===== config.mk =====
export PLATFORM = ihp-sg13g2
export DESIGN_NAME = wb_arbiter2
export DESIGN_NICKNAME = d
export VERILOG_FILES = /design/src/rtl/wb_pkg.sv /design/src/rtl/wb_outstanding_cnt.sv /design/src/rtl/wb_arbiter2.sv
export SDC_FILE = /design/constraint.sdc
export NUM_CORES = 1
export LEC_CHECK = 0
export CAP_MARGIN = 20
export CORE_MARGIN = 17
export CORE_UTILIZATION = 25
export CTS_CLUSTER_DIAMETER = 30
export DETAILED_ROUTE_END_ITERATION = 6
export DONT_BUFFER_PORTS = 1
export SYNTH_ARGS = -nofsm -noshare
export SYNTH_HDL_FRONTEND = slang
export SYNTH_SLANG_ARGS = --single-unit

===== constraint.sdc =====
create_clock -name i_clk -period 1.1 [get_ports i_clk]
set_clock_uncertainty 0.1 [all_clocks]
set_input_delay 0.165 -clock i_clk [delete_from_list [all_inputs] [get_ports i_clk]]
set_output_delay 0.165 -clock i_clk [all_outputs]
set_load 0.02 [all_outputs]

===== src/rtl/wb_pkg.sv =====
// Shared Wishbone definitions for the two-master arbiter slice.
//  - Data/select widths for the 32-bit Wishbone ports.
//  - Arbiter FSM state type.
//  - pick_master: round-robin choice between two cycle requests.
package wb_pkg;

  localparam int WB_DATA_WIDTH = 32;
  localparam int WB_SEL_WIDTH  = 4;

  typedef enum logic [1:0] {
    IDLE = 2'd0,
    OWN0 = 2'd1,
    OWN1 = 2'd2,
    TURN = 2'd3
  } arb_state_t;

  // Returns the index of the master to grant. On a tie the master that was
  // not served last wins; otherwise the single requester wins.
  function automatic logic pick_master(input logic req0, input logic req1, input logic last);
    logic idx;
    if (req0 && req1) begin
      idx = ~last;
    end else if (req1) begin
      idx = 1'b1;
    end else begin
      idx = 1'b0;
    end
    return idx;
  endfunction

endpackage


===== src/rtl/wb_outstanding_cnt.sv =====
// Saturating up/down counter of accepted-but-unacknowledged requests.
// Ports:
//  i_clk    clock
//  i_rst_n  synchronous reset, active low
//  i_clr    synchronous clear (bus cycle aborted or not owned)
//  i_inc    one request accepted this cycle
//  i_dec    one ack consumed this cycle
//  o_full   count equals MAX_COUNT
//  o_empty  count equals zero
module wb_outstanding_cnt
  import wb_pkg::*;
#(
  parameter int MAX_COUNT = 4
) (
  input  logic i_clk,
  input  logic i_rst_n,
  input  logic i_clr,
  input  logic i_inc,
  input  logic i_dec,
  output logic o_full,
  output logic o_empty
);

  localparam int            CW    = $clog2(MAX_COUNT + 1);
  localparam logic [CW-1:0] MAX_C = CW'(MAX_COUNT);

  logic [CW-1:0] cnt_r;

  // Count state: clear wins, simultaneous inc/dec cancel, never wraps.
  always_ff @(posedge i_clk) begin
    if (!i_rst_n) begin
      cnt_r <= {CW{1'b0}};
    end else if (i_clr) begin
      cnt_r <= {CW{1'b0}};
    end else if (i_inc && !i_dec && (cnt_r != MAX_C)) begin
      cnt_r <= cnt_r + CW'(1);
    end else if (i_dec && !i_inc && (cnt_r != {CW{1'b0}})) begin
      cnt_r <= cnt_r - CW'(1);
    end else begin
      cnt_r <= cnt_r;
    end
  end

  // Flags decoded from the registered count.
  always_comb begin
    o_full  = (cnt_r == MAX_C);
    o_empty = (cnt_r == {CW{1'b0}});
  end

endmodule


===== src/rtl/wb_arbiter2.sv =====
// Two-master round-robin arbiter for pipelined Wishbone.
// Ownership is granted per bus cycle (cyc assertion) and never pre-empted.
// Each owner's outstanding requests are capped at MAX_OUTSTANDING so that
// acks can be routed back to the owner without a tag.
// Ports:
//  i_clk, i_rst_n                 clock, synchronous active-low reset
//  i_mN_wb_*  / o_mN_wb_*         master N (N = 0,1) Wishbone slave-side port
//  o_s_wb_*   / i_s_wb_*          shared Wishbone master-side port to the slave
module wb_arbiter2
  import wb_pkg::*;
#(
  parameter int WB_ADDR_WIDTH   = 30,
  parameter int MAX_OUTSTANDING = 4
) (
  input  logic                     i_clk,
  input  logic                     i_rst_n,
  // master 0
  input  logic                     i_m0_wb_cyc,
  input  logic                     i_m0_wb_stb,
  output logic                     o_m0_wb_stall,
  output logic                     o_m0_wb_ack,
  input  logic                     i_m0_wb_we,
  input  logic [WB_ADDR_WIDTH-1:0] i_m0_wb_addr,
  input  logic [WB_DATA_WIDTH-1:0] i_m0_wb_data,
  input  logic [WB_SEL_WIDTH-1:0]  i_m0_wb_sel,
  output logic [WB_DATA_WIDTH-1:0] o_m0_wb_data,
  // master 1
  input  logic                     i_m1_wb_cyc,
  input  logic                     i_m1_wb_stb,
  output logic                     o_m1_wb_stall,
  output logic                     o_m1_wb_ack,
  input  logic                     i_m1_wb_we,
  input  logic [WB_ADDR_WIDTH-1:0] i_m1_wb_addr,
  input  logic [WB_DATA_WIDTH-1:0] i_m1_wb_data,
  input  logic [WB_SEL_WIDTH-1:0]  i_m1_wb_sel,
  output logic [WB_DATA_WIDTH-1:0] o_m1_wb_data,
  // slave
  output logic                     o_s_wb_cyc,
  output logic                     o_s_wb_stb,
  input  logic                     i_s_wb_stall,
  input  logic                     i_s_wb_ack,
  output logic                     o_s_wb_we,
  output logic [WB_ADDR_WIDTH-1:0] o_s_wb_addr,
  output logic [WB_DATA_WIDTH-1:0] o_s_wb_data,
  output logic [WB_SEL_WIDTH-1:0]  o_s_wb_sel,
  input  logic [WB_DATA_WIDTH-1:0] i_s_wb_data
);

  arb_state_t state_r;
  logic       last_r;       // index of the master served most recently
  logic       pick_s;
  logic       own_any_s;
  logic       own_cyc_s;
  logic       own_stb_s;
  logic       full_s;
  logic       empty_s;
  logic       mst_stall_s;
  logic       ack_ok_s;
  logic       accept_s;
  logic       clr_s;

  // Arbiter FSM: grant is registered, so cyc seen in IDLE yields slave cyc
  // one cycle later; TURN forces one dead bus cycle between owners.
  always_ff @(posedge i_clk) begin
    if (!i_rst_n) begin
      state_r <= IDLE;
      last_r  <= 1'b1;
    end else begin
      case (state_r)
        IDLE: begin
          if (i_m0_wb_cyc || i_m1_wb_cyc) begin
            state_r <= pick_s ? OWN1 : OWN0;
            last_r  <= pick_s;
          end else begin
            state_r <= IDLE;
            last_r  <= last_r;
          end
        end
        OWN0: begin
          state_r <= i_m0_wb_cyc ? OWN0 : TURN;
          last_r  <= last_r;
        end
        OWN1: begin
          state_r <= i_m1_wb_cyc ? OWN1 : TURN;
          last_r  <= last_r;
        end
        TURN: begin
          state_r <= IDLE;
          last_r  <= last_r;
        end
        default: begin
          state_r <= IDLE;
          last_r  <= last_r;
        end
      endcase
    end
  end

  // Round-robin choice for the next grant.
  always_comb begin
    pick_s = pick_master(i_m0_wb_cyc, i_m1_wb_cyc, last_r);
  end

  // Request mux from the owning master; nothing is driven when unowned.
  always_comb begin
    own_any_s   = 1'b0;
    own_cyc_s   = 1'b0;
    own_stb_s   = 1'b0;
    o_s_wb_we   = 1'b0;
    o_s_wb_addr = {WB_ADDR_WIDTH{1'b0}};
    o_s_wb_data = {WB_DATA_WIDTH{1'b0}};
    o_s_wb_sel  = {WB_SEL_WIDTH{1'b0}};
    case (state_r)
      OWN0: begin
        own_any_s   = 1'b1;
        own_cyc_s   = i_m0_wb_cyc;
        own_stb_s   = i_m0_wb_stb;
        o_s_wb_we   = i_m0_wb_we;
        o_s_wb_addr = i_m0_wb_addr;
        o_s_wb_data = i_m0_wb_data;
        o_s_wb_sel  = i_m0_wb_sel;
      end
      OWN1: begin
        own_any_s   = 1'b1;
        own_cyc_s   = i_m1_wb_cyc;
        own_stb_s   = i_m1_wb_stb;
        o_s_wb_we   = i_m1_wb_we;
        o_s_wb_addr = i_m1_wb_addr;
        o_s_wb_data = i_m1_wb_data;
        o_s_wb_sel  = i_m1_wb_sel;
      end
      default: begin
        own_any_s = 1'b0;
      end
    endcase
  end

  // Slave handshake and owner/non-owner stall and ack routing.
  // stb without cyc is ignored, and stb is withheld at the outstanding cap.
  always_comb begin
    o_s_wb_cyc    = own_cyc_s;
    o_s_wb_stb    = own_cyc_s && own_stb_s && !full_s;
    mst_stall_s   = i_s_wb_stall || full_s;
    ack_ok_s      = own_any_s && i_s_wb_ack && !empty_s;
    accept_s      = o_s_wb_stb && !i_s_wb_stall;
    // Clearing whenever the owned cycle is not active aborts on cyc drop.
    clr_s         = !own_cyc_s;
    o_m0_wb_stall = (state_r == OWN0) ? mst_stall_s : 1'b1;
    o_m1_wb_stall = (state_r == OWN1) ? mst_stall_s : 1'b1;
    o_m0_wb_ack   = (state_r == OWN0) && ack_ok_s;
    o_m1_wb_ack   = (state_r == OWN1) && ack_ok_s;
    o_m0_wb_data  = i_s_wb_data;
    o_m1_wb_data  = i_s_wb_data;
  end

  wb_outstanding_cnt #(
    .MAX_COUNT (MAX_OUTSTANDING)
  ) u_cnt (
    .i_clk   (i_clk),
    .i_rst_n (i_rst_n),
    .i_clr   (clr_s),
    .i_inc   (accept_s),
    .i_dec   (ack_ok_s),
    .o_full  (full_s),
    .o_empty (empty_s)
  );

endmodule


===== ihp-sg13g2_excerpts/config.mk =====
# From ihp-sg13g2/config.mk (excerpt)
# A value set with ?= is a default, which the design's own settings replace.
export DONT_USE_CELLS += \
sg13g2_lgcp_1 \
sg13g2_sighold \
sg13g2_slgcp_1 \
sg13g2_dfrbp_2
export CORE_MARGIN ?= 17.5
export PLACE_DENSITY ?= 0.65
export MIN_ROUTING_LAYER    ?= Metal2
export MAX_ROUTING_LAYER    ?= Metal5

===== ihp-sg13g2_excerpts/tech.lef =====
# From ihp-sg13g2/lef/sg13g2_tech.lef (excerpt)
LAYER Metal2
  TYPE ROUTING ;
  DIRECTION VERTICAL ;
  PITCH 0.48 ;
  WIDTH 0.20 ;
END Metal2
LAYER Metal3
  TYPE ROUTING ;
  DIRECTION HORIZONTAL ;
  PITCH 0.42 ;
  WIDTH 0.20 ;
END Metal3
LAYER Metal4
  TYPE ROUTING ;
  DIRECTION VERTICAL ;
  PITCH 0.48 ;
  WIDTH 0.20 ;
END Metal4
LAYER Metal5
  TYPE ROUTING ;
  DIRECTION HORIZONTAL ;
  PITCH 0.42 ;
  WIDTH 0.20 ;
END Metal5
# From ihp-sg13g2/lef/sg13g2_stdcell.lef (excerpt)
SITE CoreSite
  CLASS CORE ;
  SIZE 0.48 BY 3.78 ;
END CoreSite

===== ihp-sg13g2_excerpts/setRC.tcl =====
# From ihp-sg13g2/setRC.tcl (excerpt)
# Resistance in kohm and capacitance in pF, per um of wire. Final timing uses extracted values instead.
set_layer_rc -layer Metal2 -resistance 2.53519E-03 -capacitance 1.69121E-04
set_layer_rc -layer Metal3 -resistance 1.54329E-03 -capacitance 1.82832E-04
set_layer_rc -layer Metal4 -resistance 6.31424E-04 -capacitance 1.66454E-04
set_layer_rc -layer Metal5 -resistance 6.84051E-04 -capacitance 8.57431E-05
set_wire_rc -signal -resistance 2.07259E-03 -capacitance 1.73072E-04
set_wire_rc -clock -resistance 2.48603E-03 -capacitance 1.44812E-04

===== ihp-sg13g2_excerpts/cells.lib =====
/* Excerpt of the cell library that the flow read, with its values unchanged. It holds, for a
   selection of cell families, the type with the most instances after synthesis (run 1). Some cells
   of the worst setup path after synthesis (run 1) are included. Some of that path's arcs have their
   delay table, with only the index points near the path's slews and loads. Everything else is left
   out. */
/* ihp-sg13g2/lib/sg13g2_stdcell_typ_1p20V_25C.lib */
library (sg13g2_stdcell_typ_1p20V_25C) {
  delay_model : table_lookup;
  capacitive_load_unit (1,pf);
  leakage_power_unit : "1pW";
  time_unit : "1ns";
  voltage_unit : "1V";
  nom_temperature : 25;
  nom_voltage : 1.2;
  operating_conditions (sg13g2_stdcell_typ_1p20V_25C) {
    process : 1;
    temperature : 25;
    voltage : 1.2;
  }
  lu_table_template (TIMING_DELAY_7x7ds1) {
    variable_1 : input_net_transition;
    variable_2 : total_output_net_capacitance;
  }
  cell (sg13g2_a22oi_1) {
    area : 10.8486;
    cell_leakage_power : 138.865;
    pin (Y) {
      direction : "output";
      function : "!((A1*A2)+(B1*B2))";
    }
    pin (A1) {
      direction : "input";
      capacitance : 0.00310361;
    }
    pin (A2) {
      direction : "input";
      capacitance : 0.00309569;
    }
    pin (B1) {
      direction : "input";
      capacitance : 0.00303787;
    }
    pin (B2) {
      direction : "input";
      capacitance : 0.00301539;
    }
  }
  cell (sg13g2_buf_1) {
    area : 7.2576;
    cell_leakage_power : 110.317;
    pin (X) {
      direction : "output";
      function : "A";
    }
    pin (A) {
      direction : "input";
      capacitance : 0.00226339;
    }
  }
  cell (sg13g2_buf_16) {
    area : 45.36;
    pin (X) {
      direction : "output";
      function : "A";
      timing () {
        related_pin : "A";
        timing_sense : positive_unate;
        timing_type : combinational;
        cell_fall (TIMING_DELAY_7x7ds1) {
          index_1 ("0.0186, 0.0966, 0.174");
          index_2 ("0.001, 0.3744");
          values ( \
            "0.0631229, 0.12956", \
            "0.100157, 0.167888", \
            "0.124746, 0.194519" \
          );
        }
      }
    }
    pin (A) {
      direction : "input";
      capacitance : 0.0170499;
    }
  }
  cell (sg13g2_dfrbpq_1) {
    area : 48.9888;
    pin (Q) {
      direction : "output";
      function : "IQ";
      timing () {
        related_pin : "CLK";
        timing_sense : non_unate;
        timing_type : rising_edge;
        cell_fall (TIMING_DELAY_7x7ds1) {
          index_1 ("0.0186, 0.0966");
          index_2 ("0.001, 0.0234, 0.039");
          values ( \
            "0.154285, 0.209118, 0.243731", \
            "0.191894, 0.246853, 0.281603" \
          );
        }
      }
    }
    pin (CLK) {
      direction : "input";
      capacitance : 0.00276968;
    }
    pin (D) {
      direction : "input";
      capacitance : 0.00141962;
    }
    pin (RESET_B) {
      direction : "input";
      capacitance : 0.00508666;
    }
    ff (IQ,IQN) {
      clear : "RESET_B'";
      clocked_on : "CLK";
      next_state : "D";
    }
  }
  cell (sg13g2_inv_1) {
    area : 5.4432;
    cell_leakage_power : 63.0032;
    pin (Y) {
      direction : "output";
      function : "!(A)";
      timing () {
        related_pin : "A";
        timing_sense : negative_unate;
        timing_type : combinational;
        cell_rise (TIMING_DELAY_7x7ds1) {
          index_1 ("0.0186, 0.0966");
          index_2 ("0.001, 0.0234, 0.039");
          values ( \
            "0.0205647, 0.0848969, 0.128137", \
            "0.0398334, 0.127379, 0.172342" \
          );
        }
      }
    }
    pin (A) {
      direction : "input";
      capacitance : 0.00286745;
    }
  }
  cell (sg13g2_nand2_1) {
    area : 7.2576;
    pin (Y) {
      direction : "output";
      function : "!(A*B)";
      timing () {
        related_pin : "A";
        timing_sense : negative_unate;
        timing_type : combinational;
        cell_fall (TIMING_DELAY_7x7ds1) {
          index_1 ("0.0186, 0.0966");
          index_2 ("0.001, 0.0234");
          values ( \
            "0.0301493, 0.124142", \
            "0.0529312, 0.165599" \
          );
        }
      }
    }
    pin (A) {
      direction : "input";
      capacitance : 0.00288593;
    }
    pin (B) {
      direction : "input";
      capacitance : 0.00297812;
    }
  }
  cell (sg13g2_o21ai_1) {
    area : 9.072;
    pin (Y) {
      direction : "output";
      function : "!((A1+A2)*B1)";
      timing () {
        related_pin : "A2";
        timing_sense : negative_unate;
        timing_type : combinational;
        cell_rise (TIMING_DELAY_7x7ds1) {
          index_1 ("0.0186, 0.0966");
          index_2 ("0.001, 0.0234");
          values ( \
            "0.0584838, 0.216364", \
            "0.0878974, 0.251992" \
          );
        }
      }
    }
    pin (A1) {
      direction : "input";
      capacitance : 0.00337155;
    }
    pin (A2) {
      direction : "input";
      capacitance : 0.0033406;
    }
    pin (B1) {
      direction : "input";
      capacitance : 0.00320963;
    }
  }
}

# Word-level counts from Yosys, hierarchy flattened
# Cells that the tools add are included.
[totals]
register_bits = 6
in_bits = 174
latch_bits = 0
output_inout_bits = 137
mem_bits_ro = 0
mem_bits_rw = 0
mem_count = 0
elab_cells = 60
[classes]
addsub = 2
eq_ne = 6
magnitude_cmp = 0
bitwise_logic = 2
n_shift = 0
n_mul = 0
n_div = 0
n_mux = 20
reduce_logical = 27
[op_table]
columns = ["op", "n"]
rows = [
  ["32-bit one-hot mux with 2 select lines", 1],
  ["30-bit one-hot mux with 2 select lines", 1],
  ["1-bit logical AND", 12],
  ["1-bit 2-to-1 mux", 8],
  ["2-bit one-hot mux with 4 select lines", 1],
  ["4-bit one-hot mux with 2 select lines", 1],
  ["2-bit 2-to-1 mux", 3],
  ["3-bit 2-to-1 mux", 2],
  ["1-bit one-hot mux with 2 select lines", 3],
  ["1-bit logical NOT", 5],
  ["2-bit == test, second input constant", 2],
  ["2-bit AND reduction", 2],
  ["3-bit by 1-bit adder with 3-bit output, second input constant", 1],
  ["3-bit == test, second input constant", 1],
  ["3-bit logical NOT", 1],
  ["3-bit != test, second input constant", 1],
  ["3-bit nonzero test", 1],
  ["3-bit OR reduction", 1],
  ["3-bit by 1-bit subtractor with 3-bit output, second input constant", 1],
  ["2-bit by 1-bit == test with 1-bit output, second input constant", 1],
  ["2-bit logical NOT", 1],
  ["1-bit logical OR", 2],
  ["2-bit != test, second input constant", 1],
  ["1-bit inverter", 2],
  ["2 further kinds", 2],
]

# Longest topological paths before layout
# Gate-level depths: netlist (run 1).
[logic_depth]
depth_word = 10
depth_mapped = 7
ltp_nobuf = 5

# By module
# From an unflattened synthesis (run 1), not the netlist that was laid out.
[unflattened]
hier_cells = 278
area_unflattened_um2 = 2606.5
[modules_own_cells]
columns = ["module", "seq_area_each_um2", "instances", "area_per_inst_um2", "cells_per_inst"]
rows = [
  ["wb_arbiter2", 147.0, 1, 2220.0, 250],
  ["wb_outstanding_cnt", 147.0, 1, 386.5, 28],
]

# Worst setup path before layout (run 1)
# OpenSTA, ideal clock, no wires.
[synth_path]
path_type = "register -> register"
start = "register state_r[1]"
end = "register u_cnt.cnt_r[1]"
synth_period_minus_slack_ns = 1.113
required_ns = 0.873
setup_time_ns = 0.127
path_stages_with_launch = 7
t_arrival_ns = 0.887
slack_ns = -0.013
n_path_buf = 1
path_cell_list = "dfrbpq_1 > buf_16 > inv_1 > nand2_1 > o21ai_1 > nand2_1 > nor3_2"
[synth_between]
elab_chain_len = 9
elab_cells_between_ends = 20
cone_classes = "eq/ne (2); mux (4); reduce/logical (14)"
[synth_rtl]
columns = ["element", "line", "rtl"]
rows = [
  ["start: declaration", "wb_arbiter2.sv:49", "arb_state_t state_r;"],
  ["start signal: assignment", "wb_arbiter2.sv:72", "state_r <= pick_s ? OWN1 : OWN0;"],
  ["start signal: assignment", "wb_arbiter2.sv:80", "state_r <= i_m0_wb_cyc ? OWN0 : TURN;"],
  ["start signal: assignment", "wb_arbiter2.sv:84", "state_r <= i_m1_wb_cyc ? OWN1 : TURN;"],
  ["2-bit == test / 2-bit by 1-bit == test with 1-bit output (equally long branches)", "wb_arbiter2.sv:113", "case (state_r)"],
  ["1-bit one-hot mux with 2 select lines *", "wb_arbiter2.sv:113", ""],
  ["net o_s_wb_cyc", "wb_arbiter2.sv:38", "output logic o_s_wb_cyc,"],
  ["1-bit logical AND (2 in series)", "wb_arbiter2.sv:142", "o_s_wb_stb = own_cyc_s && own_stb_s && !full_s;"],
  ["1-bit logical AND", "wb_arbiter2.sv:145", "accept_s = o_s_wb_stb && !i_s_wb_stall;"],
  ["1-bit logical NOT", "wb_outstanding_cnt.sv:37", "end else if (i_dec && !i_inc && (cnt_r != {CW{1'b0}})) begin"],
  ["1-bit logical AND (2 in series)", "wb_outstanding_cnt.sv:37", ""],
  ["2-bit nonzero test (no source line)", "--", ""],
  ["end signal: assignment", "wb_outstanding_cnt.sv:36", "cnt_r <= cnt_r + CW'(1);"],
  ["end signal: assignment", "wb_outstanding_cnt.sv:38", "cnt_r <= cnt_r - CW'(1);"],
  ["end signal: assignment", "wb_outstanding_cnt.sv:40", "cnt_r <= cnt_r;"],
  ["end: declaration", "wb_outstanding_cnt.sv:27", "logic [CW-1:0] cnt_r;"],
]
# The timed path passes the listed nets; every way through them passes the cells marked *.
# A chain may end at the register's enable or synchronous reset.

# Final worst setup path (run 1)
[layout_path]
start = "register state_r[1]"
end = "output o_s_wb_sel[1]"
[layout_between]
elab_chain_len = 2
elab_cells_between_ends = 3
cone_classes = "eq/ne (2); mux (1)"
[layout_rtl]
columns = ["element", "line", "rtl"]
rows = [
  ["2-bit == test / 2-bit by 1-bit == test with 1-bit output (equally long branches)", "wb_arbiter2.sv:113", ""],
  ["4-bit one-hot mux with 2 select lines *", "wb_arbiter2.sv:113", ""],
  ["end: declaration", "wb_arbiter2.sv:45", "output logic [WB_SEL_WIDTH-1:0] o_s_wb_sel,"],
]
# Mark *: on every way between the ends. The rest lies on a longest branch, timed or not.

# Cells and area after synthesis (run 1), for the excerpt's cell types
[synth_cell_usage]
columns = ["cell", "n", "total_area_um2"]
rows = [
  ["buf_1", 72, 522.5],
  ["inv_1", 72, 391.9],
  ["a22oi_1", 67, 726.9],
  ["o21ai_1", 7, 63.5],
  ["nand2_1", 7, 50.8],
  ["dfrbpq_1", 6, 293.9],
  ["buf_16", 2, 90.7],
  ["other types (22)", 40, 440.9],
  ["total", 273, 2581.2],
]

# Worst setup path after synthesis (run 1), arc by arc
# OpenSTA, ideal clock, no wires.
[synth_path_start]
path_type = "register -> register"
launch_clock_arrival_ns = 0.0000
[synth_arcs]
columns = ["cell", "pins", "edge_in_out", "in_slew_ns", "output_load_pF", "arc_delay_ns"]
rows = [
  ["dfrbpq_1", "CLK -> Q", "rise -> fall", 0.0000, 0.0168, 0.1839],
  ["buf_16", "A -> X", "fall -> fall", 0.0597, 0.0322, 0.0882],
  ["inv_1", "A -> Y", "fall -> rise", 0.0234, 0.0148, 0.0622],
  ["nand2_1", "A -> Y", "rise -> fall", 0.0676, 0.0063, 0.0695],
  ["o21ai_1", "A2 -> Y", "fall -> rise", 0.0560, 0.0231, 0.2312],
  ["nand2_1", "B -> Y", "rise -> fall", 0.2592, 0.0120, 0.1528],
  ["nor3_2", "A -> Y", "fall -> rise", 0.1071, 0.0014, 0.0988],
]
[synth_capture]
t_arrival_ns = 0.8866
required_ns = 0.8735
slack_ns = -0.0131

==> metrics, run 1 <==
PnR worst setup slack=-0.1181 ns; area leader, netlist=a22oi_1; synthesized area=about 0.0026 mm2; Simple-Gate Fraction of Synth Area=0.1111; Max-cap violations=0; Metal3 Wirelength=roughly 4.5 mm; synthesized flop and latch total=6; synthesized instance count=between 200 and 300; Compound-Gate Fraction of Synth Area=0.3329; WS Path Type=flop to primary output; Worst EP required=~0.83 ns; multiplexer area fraction after synthesis=0.01476; root buffer cell=buf_4; Tot Pwr=roughly 1.5 mW; cell mode on critical path=buf_4; pre-CTS setup slack=-0.2446 ns; max-slew violations=0; crit path time final=1.218 ns; register area share after synthesis=0.1139; flop-to-flop setup slack=-0.10 ns; Leakage=~450 nW; share of cells above drive strength 1=0.4690; xor/xnor cell area share of the yosys netlist=0.01125; Max Freq=just over 800 MHz; Tightest Pin Transition=0.1833 ns; nets@finish=between 400 and 500; Metal4 routed WL=roughly 330 um; synthesized area per cell=approximately 9.5 um2; Yosys cell types=29; status=complete, but fails checks; Antenna Cells=0; Routed WL=around 11 mm; R2R depth=6; slowest CP cell=dfrbpq_2; vias per cell=about 6.8; CP delay by family, top=buffers and inverters; RR Endpoint=u_cnt.cnt_r[1]; clock tree sinks=6; largest net degree at the start of global routing=9; core outline area=0.009954 mm2; DP Cell Count=240; Cell Chain, Critical Path=buf_2, nor2_2, buf_4, buf_4, a22oi_1, inv_2; grt ovf=0; drc violations=0; Pre-antenna DRT Iters=4; Worst Hold Endpoint=state_r[1]; Detail Route Antenna Nets=0; # rows=26; area of the multi-input gates=roughly 0.0013 mm2; Worst-Skew Late Latency=about 0.16 ns; clk slew on worst S/H paths=roughly 0.03 ns; CP arrival=between 0.9 and 1 ns; Synthesis Warnings=1; Most used DFF post-synth=dfrbpq_1; Worst R2R Start=state_r[1]; Area contributors post-synth=a22oi_1 28%, buf_1 20%, inv_1 15%, dfrbpq_1 11%, buf_16 3.5%; largest family of logic cells by synthesized area=buffers and inverters; register area=299.4 um2; failing checks=negative setup slack; tap cells=0; first-pass GRT wire length=about 14 mm; final non-filler cell total=258; Initial Util=0.2596; min-delay src=i_rst_n; Peak supply drop=0.004103 V; wl on Metal2=5.722 mm; area grow syn2layout=20.37%; Bufs and invs on worst path=4; DP HPWL=slightly above 9 mm; htree depth=1; Die Ht=approximately 140 um; max-fanout violation count=0; CP startpoint kind=flop; Setup-failing EPs final=67; Hold Path Stages=2; Hold Vio Cnt, Final=0; RSZ-0062 raised after global routing=yes; Tightest Hold Check Type=input port to flop; TritonCTS clock tree=built; max incr delay on CP=0.20 ns; Port Buffers=0; # fillers=approximately 680; post-synth top area share=0.2816; Critical Path End Type=primary output; maximum clock path buffer count=2; final critical-path share of the clock period=1.107; Vias=~1,800; CTS Buf Count=3; Core Util, Final=0.3124; initial antenna violation count=0; vias in the first global route=roughly 1,700; Placer Congestion=between 0.6 and 0.7; GR Util All Layers=0.07077; pwr/cell area=about 470 mW/mm2; Die W=between 100 and 150 um; relative slew slack=0.9269; DR iter-0 viols=72; Worst Path Max Fanout=8; Top Ports=around 310; full die area=around 0.018 mm2; Routed WL per cell=41.02 um
[report_power, final]
| group | internal (mW) | switching, mW |
|---|---|---|
| clock | 0.110 | 0.0579 |
| sequential | 0.311 | 0.00994 |
| combinational | 0.405 | 0.558 |
[timing repair]
item,CTS,global route
pin swaps,33,18
setup buffers,10,3
hold endpoints to repair,1,0
gates resized for setup,106,9
hold buffers,1,0
setup endpoints to repair,73,76
[synthesized netlist by cell type (all sizes together) (2+ instances only)]
cell,instances
mux2,2
o21ai,7
buf,80
dfrbpq,6
nand2b,2
nand2,7
a21oi,3
nor3,4
nor4,2
nor2,6
xnor2,2
inv,73
a221oi,2
nand3,3
a22oi,67
[metrics by stage]
step	TNS, ns	area (um2)	hold slack (ns)
after detailed placement	-5.039	2429	0.1496
final	-5.047	3110	0.02262
after CTS	-5.657	3017	0.01795
after floorplan	-0.0002703	2640	0.1457
after global placement	-0.6103	2422	0.1515
after global routing	-10.10	3110	0.01787
[worst max path at each step]
stage	from	endpoint	slack, ns	cells after the start
floorplan	state_r[1]	u_cnt.cnt_r[2]	-0.0003	6
global placement	state_r[0]	o_s_wb_sel[1]	-0.04	5
detailed placement	state_r[0]	o_s_wb_sel[1]	-0.24	6
CTS	state_r[1]	o_s_wb_addr[13]	-0.13	8
global route	state_r[1]	o_s_wb_sel[1]	-0.19	6
finish	state_r[1]	o_s_wb_sel[1]	-0.12	6
[area by class of cell]
cell class / instances / share of cell area
tie: 6 / 0.01400
multi-input combinational: 113 / 0.4032
clock buffer: 4 / 0.01634
inverter: 73 / 0.1692
timing repair buffer: 56 / 0.3011
sequential: 6 / 0.09627
[worst reg2reg max path, stage delays in order (launching register included)]
cell and delay, ns:
dfrbpq_2 0.20, buf_1 0.13, xnor2_1 0.16, o21ai_1 0.14, or3_1 0.17, and3_1 0.10, nor3_2 0.08
[kinds of logic (layout without fill, tap and decap cells)]
kind of cell	count (synthesis)	after routing
other	1	6
AND/OR/NAND/NOR	29	29
XOR/XNOR	2	2
AO/OA/AOI/OAI	80	80
flip-flops	6	6
buffers and inverters	153	133
multiplexers	2	2
[state kept, by name, indices dropped and copies added (netlist names)]
register / cells
u_cnt.cnt_r: 3
state_r: 2
last_r: 1
[routing by layer]
layer   track usage  part of all wire
Metal2       0.1746              0.54
Metal3       0.1131              0.43
Metal4     0.002557             0.031
Metal5            0           0.00038
[cell usage in the layout, fill, tap and decap left out, drive strengths merged]
| master | netlist | final |
|---|---|---|
| nand3 | 3 | 3 |
| tiehi | 1 | 6 |
| a21o | 1 | 1 |
| a221oi | 2 | 2 |
| nor2 | 6 | 6 |
| xnor2 | 2 | 2 |
| nand2 | 7 | 7 |
| buf | 80 | 59 |
| dfrbpq | 6 | 6 |
| or2 | 1 | 1 |
| inv | 73 | 73 |
| nand2b | 2 | 2 |
| or4 | 1 | 1 |
| nor4 | 2 | 2 |
| a22oi | 67 | 67 |
| dlygate4sd3 | 0 | 1 |
| mux2 | 2 | 2 |
| a21oi | 3 | 3 |
| o21ai | 7 | 7 |
| or3 | 1 | 1 |
| nor3 | 4 | 4 |
| nand3b | 1 | 1 |
| and3 | 1 | 1 |
Note: power is estimated with default switching activity, not from simulation.
==> run 2: changes to the inputs <==
Settings changed: SYNTH_HIERARCHICAL set to 1, TNS_END_PERCENT set to 30.
Clock period 1.1 ns to 1.5 ns, I/O delays scaled along.
==> run 2 against run 1 <==
Against the previous run:
- the run now ends clean
- non-clock buffer count down 30
- critical path depth up 4
- largest power group unchanged
- first-iteration DRC count down 15%
- largest cell class unchanged
- design area down 12%
- count of clock-buffer cells in the layout down 1
- register-to-register slack better by 0.19 ns
- core utilization down 4.0 points
- critical path type unchanged
- combinational power down 37%
- sequential share of layout area up 1.3 points
==> metrics, run 2 <==
Placer Congestion=0.6584 (-1.3%); Die W=136.2 um (+0.37%); Synthesis Warnings=4 (+3); CTS Buf Count=3 (unchanged); core outline area=0.01000 mm2 (+0.47%); commonest cells after routing, fill and taps aside=69 x a22oi_1, 64 x inv_1, 12 x buf_16; tap cells=0 (unchanged); vias in the first global route=1,568 (-7.9%); Worst Path Max Fanout=8 (unchanged); count leader, synth=inv_1; RR Endpoint=u_cnt/cnt_r[2]; Pre-antenna DRT Iters=6 (+2); max-fanout violation count=0 (unchanged); clk slew on worst S/H paths=0.03 ns (about the same); Die Ht=136.2 um (+0.37%); status=finished, final reports clean; first-pass GRT wire length=12.38 mm (-13%); Tightest Pin Transition=0.2163 ns (+0.03296 ns); Tot Pwr=945.7 uW (-35%); Max Freq=just under 700 MHz; Yosys chip area=0.002606 mm2; synthesized instance count=278 (+1.8%); Most used DFF post-synth=dfrbpq_1; largest net degree at the start of global routing=9 (unchanged); Critical Path End Type=primary output; Initial Util=0.2609 (+0.001315); pwr/cell area=346.8 mW/mm2 (-26%); Antenna Cells=0 (unchanged); Worst EP required=1.17 ns (+0.34 ns); area of the multi-input gates=0.001250 mm2 (-0.29%); Hold Vio Cnt, Final=0 (unchanged); drc violations=0 (unchanged); # fillers=711 (+4.7%); Hold Path Stages=1 (-1); vias per cell=6.706 (-1.4%); Core Util, Final=0.2727 (-0.03975); Detail Route Antenna Nets=0 (unchanged); relative slew slack=0.9137 (-0.01314); RSZ-0062 raised after global routing=yes; Routed WL per cell=39.21 um (-4.4%); Regs by FF count=u_cnt/cnt_r (3), state_r (2), last_r (1); Tightest Hold Check Type=input port to flop; nets@finish=407 (-6.0%); Peak supply drop=0.001577 V (-62%); synthesized area=0.002609 mm2 (+0.98%); CP startpoint kind=flop; commonest non-fill, non-tap cell in the layout=a22oi_1; share of cells above drive strength 1=0.1775 (-0.2915); register area share after synthesis=0.1128 (-0.001106); Top Ports=311 (unchanged); Port Buffers=0 (unchanged); Setup-failing EPs final=0 (-100%); full die area=0.01854 mm2 (+0.74%); DP HPWL=8.242 mm (-12%); synthesized area per cell=9.385 um2 (-0.83%); synth cell count leaders=72 x inv_1, 69 x a22oi_1, 64 x buf_1, 10 x buf_2, 9 x nand2_1; htree depth=1 (unchanged); register area=297.6 um2 (-0.61%); uppermost layer routed=Metal4; synthesized flop and latch total=6 (unchanged); CP arrival=1.15 ns (+0.20 ns); GR Util All Layers=0.06033 (-0.01044); final critical-path share of the clock period=0.9838; R2R depth=9 (+3); root buffer cell=buf_4; flop-to-flop setup slack=0.09 ns (+0.19 ns); Metal3 Wirelength=4.764 mm (+5.3%); Worst-Skew Late Latency=0.16 ns (about the same); Yosys cell types=24 (-17%); initial antenna violation count=0 (unchanged); Leakage=469.8 nW (+3.3%); TritonCTS clock tree=built; DR iter-0 viols=61 (-15%); max-slew violations=0 (unchanged); clock tree sinks=6 (unchanged); register with the most flip-flops=u_cnt/cnt_r; area grow syn2layout=4.520%; # rows=26 (unchanged); Routed WL=9.057 mm (-14%); Vias=1,549 (-12%); Max-cap violations=0 (unchanged); maximum clock path buffer count=2 (unchanged); max reg flops=3 (unchanged); min-delay src=i_rst_n; WS Path Type=flop to primary output; Critical Path Start=state_r[1]; Worst Hold Endpoint=last_r; grt ovf=0 (unchanged); wl on Metal2=4.208 mm (-26%); Area contributors post-synth=a22oi_1 29%, buf_1 18%, inv_1 15%, dfrbpq_1 11%, buf_8 4.5%; Worst R2R Start=state_r[0]; post-synth top area share=0.2872 (+0.005588); crit path time final=1.476 ns; Metal4 routed WL=83 um (-75%); area leader, netlist=a22oi_1
run 2: what timing repair did:
action                                  in CTS  in global routing
pin swaps                                    1                  8
hold endpoints to repair                     0                  0
endpoints found under the setup margin       8                 27
hold buffers                                 0                  0
gates resized for setup                     14                 11
setup buffers                                0                  2
run 2: through the flow:
stage                     setup slack (ns)  std cells  hold WS [ns]  TNS (ns)  cell area (um2)
after floorplan                    0.07361        282        0.1904         0             2638
after global placement              0.1110        226        0.1998         0             2442
after detailed placement           0.03445        226        0.2031         0             2442
after CTS                         0.001769        229       0.03356         0             2591
after global routing              -0.03335        231       0.03812   -0.1601             2727
final                              0.02432        231       0.03765         0             2727
run 2: metal layers:
layer,vias to the layer above,track usage
Metal5,-,0
Metal4,0,0.001273
Metal3,23,0.1065
Metal2,773,0.1367
Metal1,753,-
run 2: cells by family after synthesis:
kind of cell,synth area share
compound gates,0.3394
xor+xnor,0.005569
buf+inv,0.4142
flops,0.1128
other cells,0.005569
simple gates,0.1225
run 2: worst max path at each step:
stage,endpoint,depth (start not counted)
3_3_place_gp,u_cnt/cnt_r[1],8
3_5_place_dp,u_cnt/cnt_r[1],8
5_1_grt,o_s_wb_data[16],10
6_report,o_s_wb_data[16],10
4_1_cts,o_s_wb_data[16],10
2_1_floorplan,u_cnt/cnt_r[1],9
run 2: worst max-delay path: stages, from the launching register on:
cell and delay, ns:
dfrbpq_2 0.19, nor2b_2 0.09, buf_8 0.09, buf_16 0.08
buf_16 0.07, buf_16 0.07, buf_16 0.07, buf_16 0.07
buf_16 0.07, a22oi_1 0.10, inv_2 0.08
run 2: layout make-up:
class	instances	share of cell area
tie cells	6	0.01597
clock buffers	3	0.01597
inverters	72	0.1490
multi-input cells	118	0.4584
flip-flops and latches	6	0.1091
repair buffers	26	0.2515
run 2: report_power, final:
part	switching, mW	internal [mW]
clock	0.0388	0.0728
sequential	0.00441	0.227
combinational	0.353	0.249
total	0.397	0.549
==> run 3: changes to the inputs <==
Settings changed: CORE_MARGIN 17 to not set, PLACE_DENSITY set to 0.47, SYNTH_HIERARCHICAL 1 to not set.
==> run 3 against run 2 <==
Against the previous run:
- design area decreased by 14%
- critical path depth down 1
- register-to-register slack improved by 0.16 ns
- fmax up 4.5%
- global-route usage up 0.39 points
- combinational power decreased by 16%
- total power shrank 9.6%
- core utilization fell by 3.7 points
- largest power group unchanged
- first-iteration DRC count is 61% higher
- sequential share of layout area up 1.8 points
- sequential power grew 2%
==> metrics, run 3 (synthesis results as in run 1) <==
status=finished, final reports clean; Routed WL per cell=43.52 um (+11%); tap cells=0 (unchanged); area grow syn2layout=-9.340%; relative slew slack=0.8447 (-0.06903); Worst-Skew Late Latency=0.16 ns (about the same); Routed WL=9.836 mm (+8.6%); full die area=0.01868 mm2 (+0.74%); htree depth=1 (unchanged); Leakage=481.5 nW (+2.5%); WS Path Type=flop to primary output; # rows=26 (unchanged); pwr/cell area=365.0 mW/mm2 (+5.3%); max-fanout violation count=0 (unchanged); Detail Route Antenna Nets=0 (unchanged); # fillers=727 (+2.3%); nets@finish=402 (-1.2%); initial antenna violation count=0 (unchanged); postcts setup bufs=0 (unchanged); clock tree sinks=6 (unchanged); cts hold-fix bufs=0 (unchanged); drc violations=0 (unchanged); vias in the first global route=1,540 (-1.8%); CP startpoint kind=flop; Initial Util=0.2596 (-0.001315); Setup-failing EPs final=0 (unchanged); Die W=136.7 um (+0.37%); Placer Congestion=0.6271 (-4.8%); Worst Path Max Fanout=8 (unchanged); share of cells above drive strength 1=0.1903 (+0.01278); root buffer cell=buf_4; Top Ports=311 (unchanged); Antenna Cells=0 (unchanged); DP HPWL=8.957 mm (+8.7%); Peak supply drop=0.002358 V (+50%); pre-CTS setup slack=0.09659 ns (+0.06214 ns); core outline area=0.009954 mm2 (-0.47%); vias per cell=6.947 (+3.6%); Regs by FF count=u_cnt.cnt_r (3), state_r (2), last_r (1); min-delay src=i_rst_n; clk slew on worst S/H paths=0.03 ns (about the same); maximum clock path buffer count=2 (unchanged); register with the most flip-flops=u_cnt.cnt_r; TritonCTS clock tree=built; Hold Vio Cnt, Final=0 (unchanged); Die Ht=136.7 um (+0.37%); Pre-antenna DRT Iters=4 (-2); Max-cap violations=0 (unchanged); Vias=1,570 (+1.4%); Tightest Pin Transition=0.3894 ns (+0.1731 ns); grt ovf=0 (unchanged); commonest cells after routing, fill and taps aside=67 x a22oi_1, 57 x inv_1, 14 x inv_2, 9 x buf_1, 8 x buf_2; max-slew violations=0 (unchanged); Critical Path Start=state_r[1]; Critical Path End Type=primary output; Setup TNS Final=0 ns (unchanged); GR Util All Layers=0.06419 (+0.003862); Port Buffers=0 (unchanged); Max Freq=708.3 MHz (+4.5%); final critical-path share of the clock period=0.9413 (-0.04250); commonest non-fill, non-tap cell in the layout=a22oi_1; max reg flops=3 (unchanged); CTS Buf Count=3 (unchanged); first-pass GRT wire length=13.00 mm (+5.0%); Worst EP required=1.17 ns (about the same); CP arrival=1.09 ns (-0.06 ns); Tightest Hold Check Type=input port to flop; PnR worst setup slack=0.08807 ns (+0.06375 ns); largest net degree at the start of global routing=9 (unchanged); Worst R2R Start=state_r[0]; DR iter-0 viols=98 (+61%); crit path time final=1.412 ns (-0.06375 ns)
==> run 3: changes by cell type in the layout (fill, tap and decap cells not counted), sizes merged, moves of 2 or more <==
cell	before	now
nor2b	4	0
nand3	1	3
o21ai	5	7
mux2	0	2
a221oi	0	2
a22oi	69	67
nand2b	4	2
xnor2	0	2
a21oi	8	3
nand2	9	7
==> run 3: layout make-up <==
| class | instances | area [um2] | share of cell area |
|---|---|---|---|
| tie | 6 | 43.55 | 0.01859 |
| inverter | 73 | 433.6 | 0.1851 |
| timing repair buffer | 25 | 308.4 | 0.1317 |
| multi-input combinational | 113 | 1216 | 0.5190 |
| sequential | 6 | 297.6 | 0.1270 |
| clock buffer | 3 | 43.55 | 0.01859 |
==> run 3: repair_timing <==
action / in CTS / in global routing
pin swaps: 0 / 5
hold endpoints to repair: 0 / 0
setup endpoints to repair: 35 / 46
gates resized for setup: 10 / 20
==> run 3: power breakdown <==
group          total [mW]  internal, mW  switching, mW
Sequential          0.237         0.228        0.00879
Combinational       0.508         0.153          0.355
Clock               0.110        0.0728         0.0373
Total               0.855         0.454          0.401
==> run 3: critical path, stage by stage (launching register included) <==
cell	delay, ns
dfrbpq_2	0.22
inv_4	0.04
nor2_2	0.09
buf_8	0.10
buf_8	0.08
buf_8	0.08
buf_8	0.08
buf_8	0.07
a22oi_1	0.08
inv_2	0.07
==> run 3: routing by layer <==
metal / track usage / up-vias / routed length, um
Metal1: - / 747 / -
Metal2: 0.1508 / 773 / 5197
Metal3: 0.1093 / 50 / 4503
Metal4: 0.001267 / 0 / 136
Metal5: 0 / - / 0
==> run 3: final timing paths <==
check,slack (ns),depth (start not counted),end
worst min register to register,0.26,2,last_r
worst min-delay path,0.05,1,last_r
worst max register to register,0.25,6,u_cnt.cnt_r[2]
worst max-delay path,0.09,9,o_s_wb_addr[8]
==> run 3: through the flow <==
step	total power, mW	area (um2)	hold slack, ns	util	std cells
after floorplan	0.7182	2620	0.2057	-	278
after global placement	0.7193	2223	0.2084	0.2233	223
after detailed placement	0.7247	2223	0.2087	0.2233	223
after CTS	0.8441	2284	0.04076	0.2295	226
after global routing	0.9130	2342	0.04294	0.2353	226
final	0.8550	2342	0.04507	0.2353	226
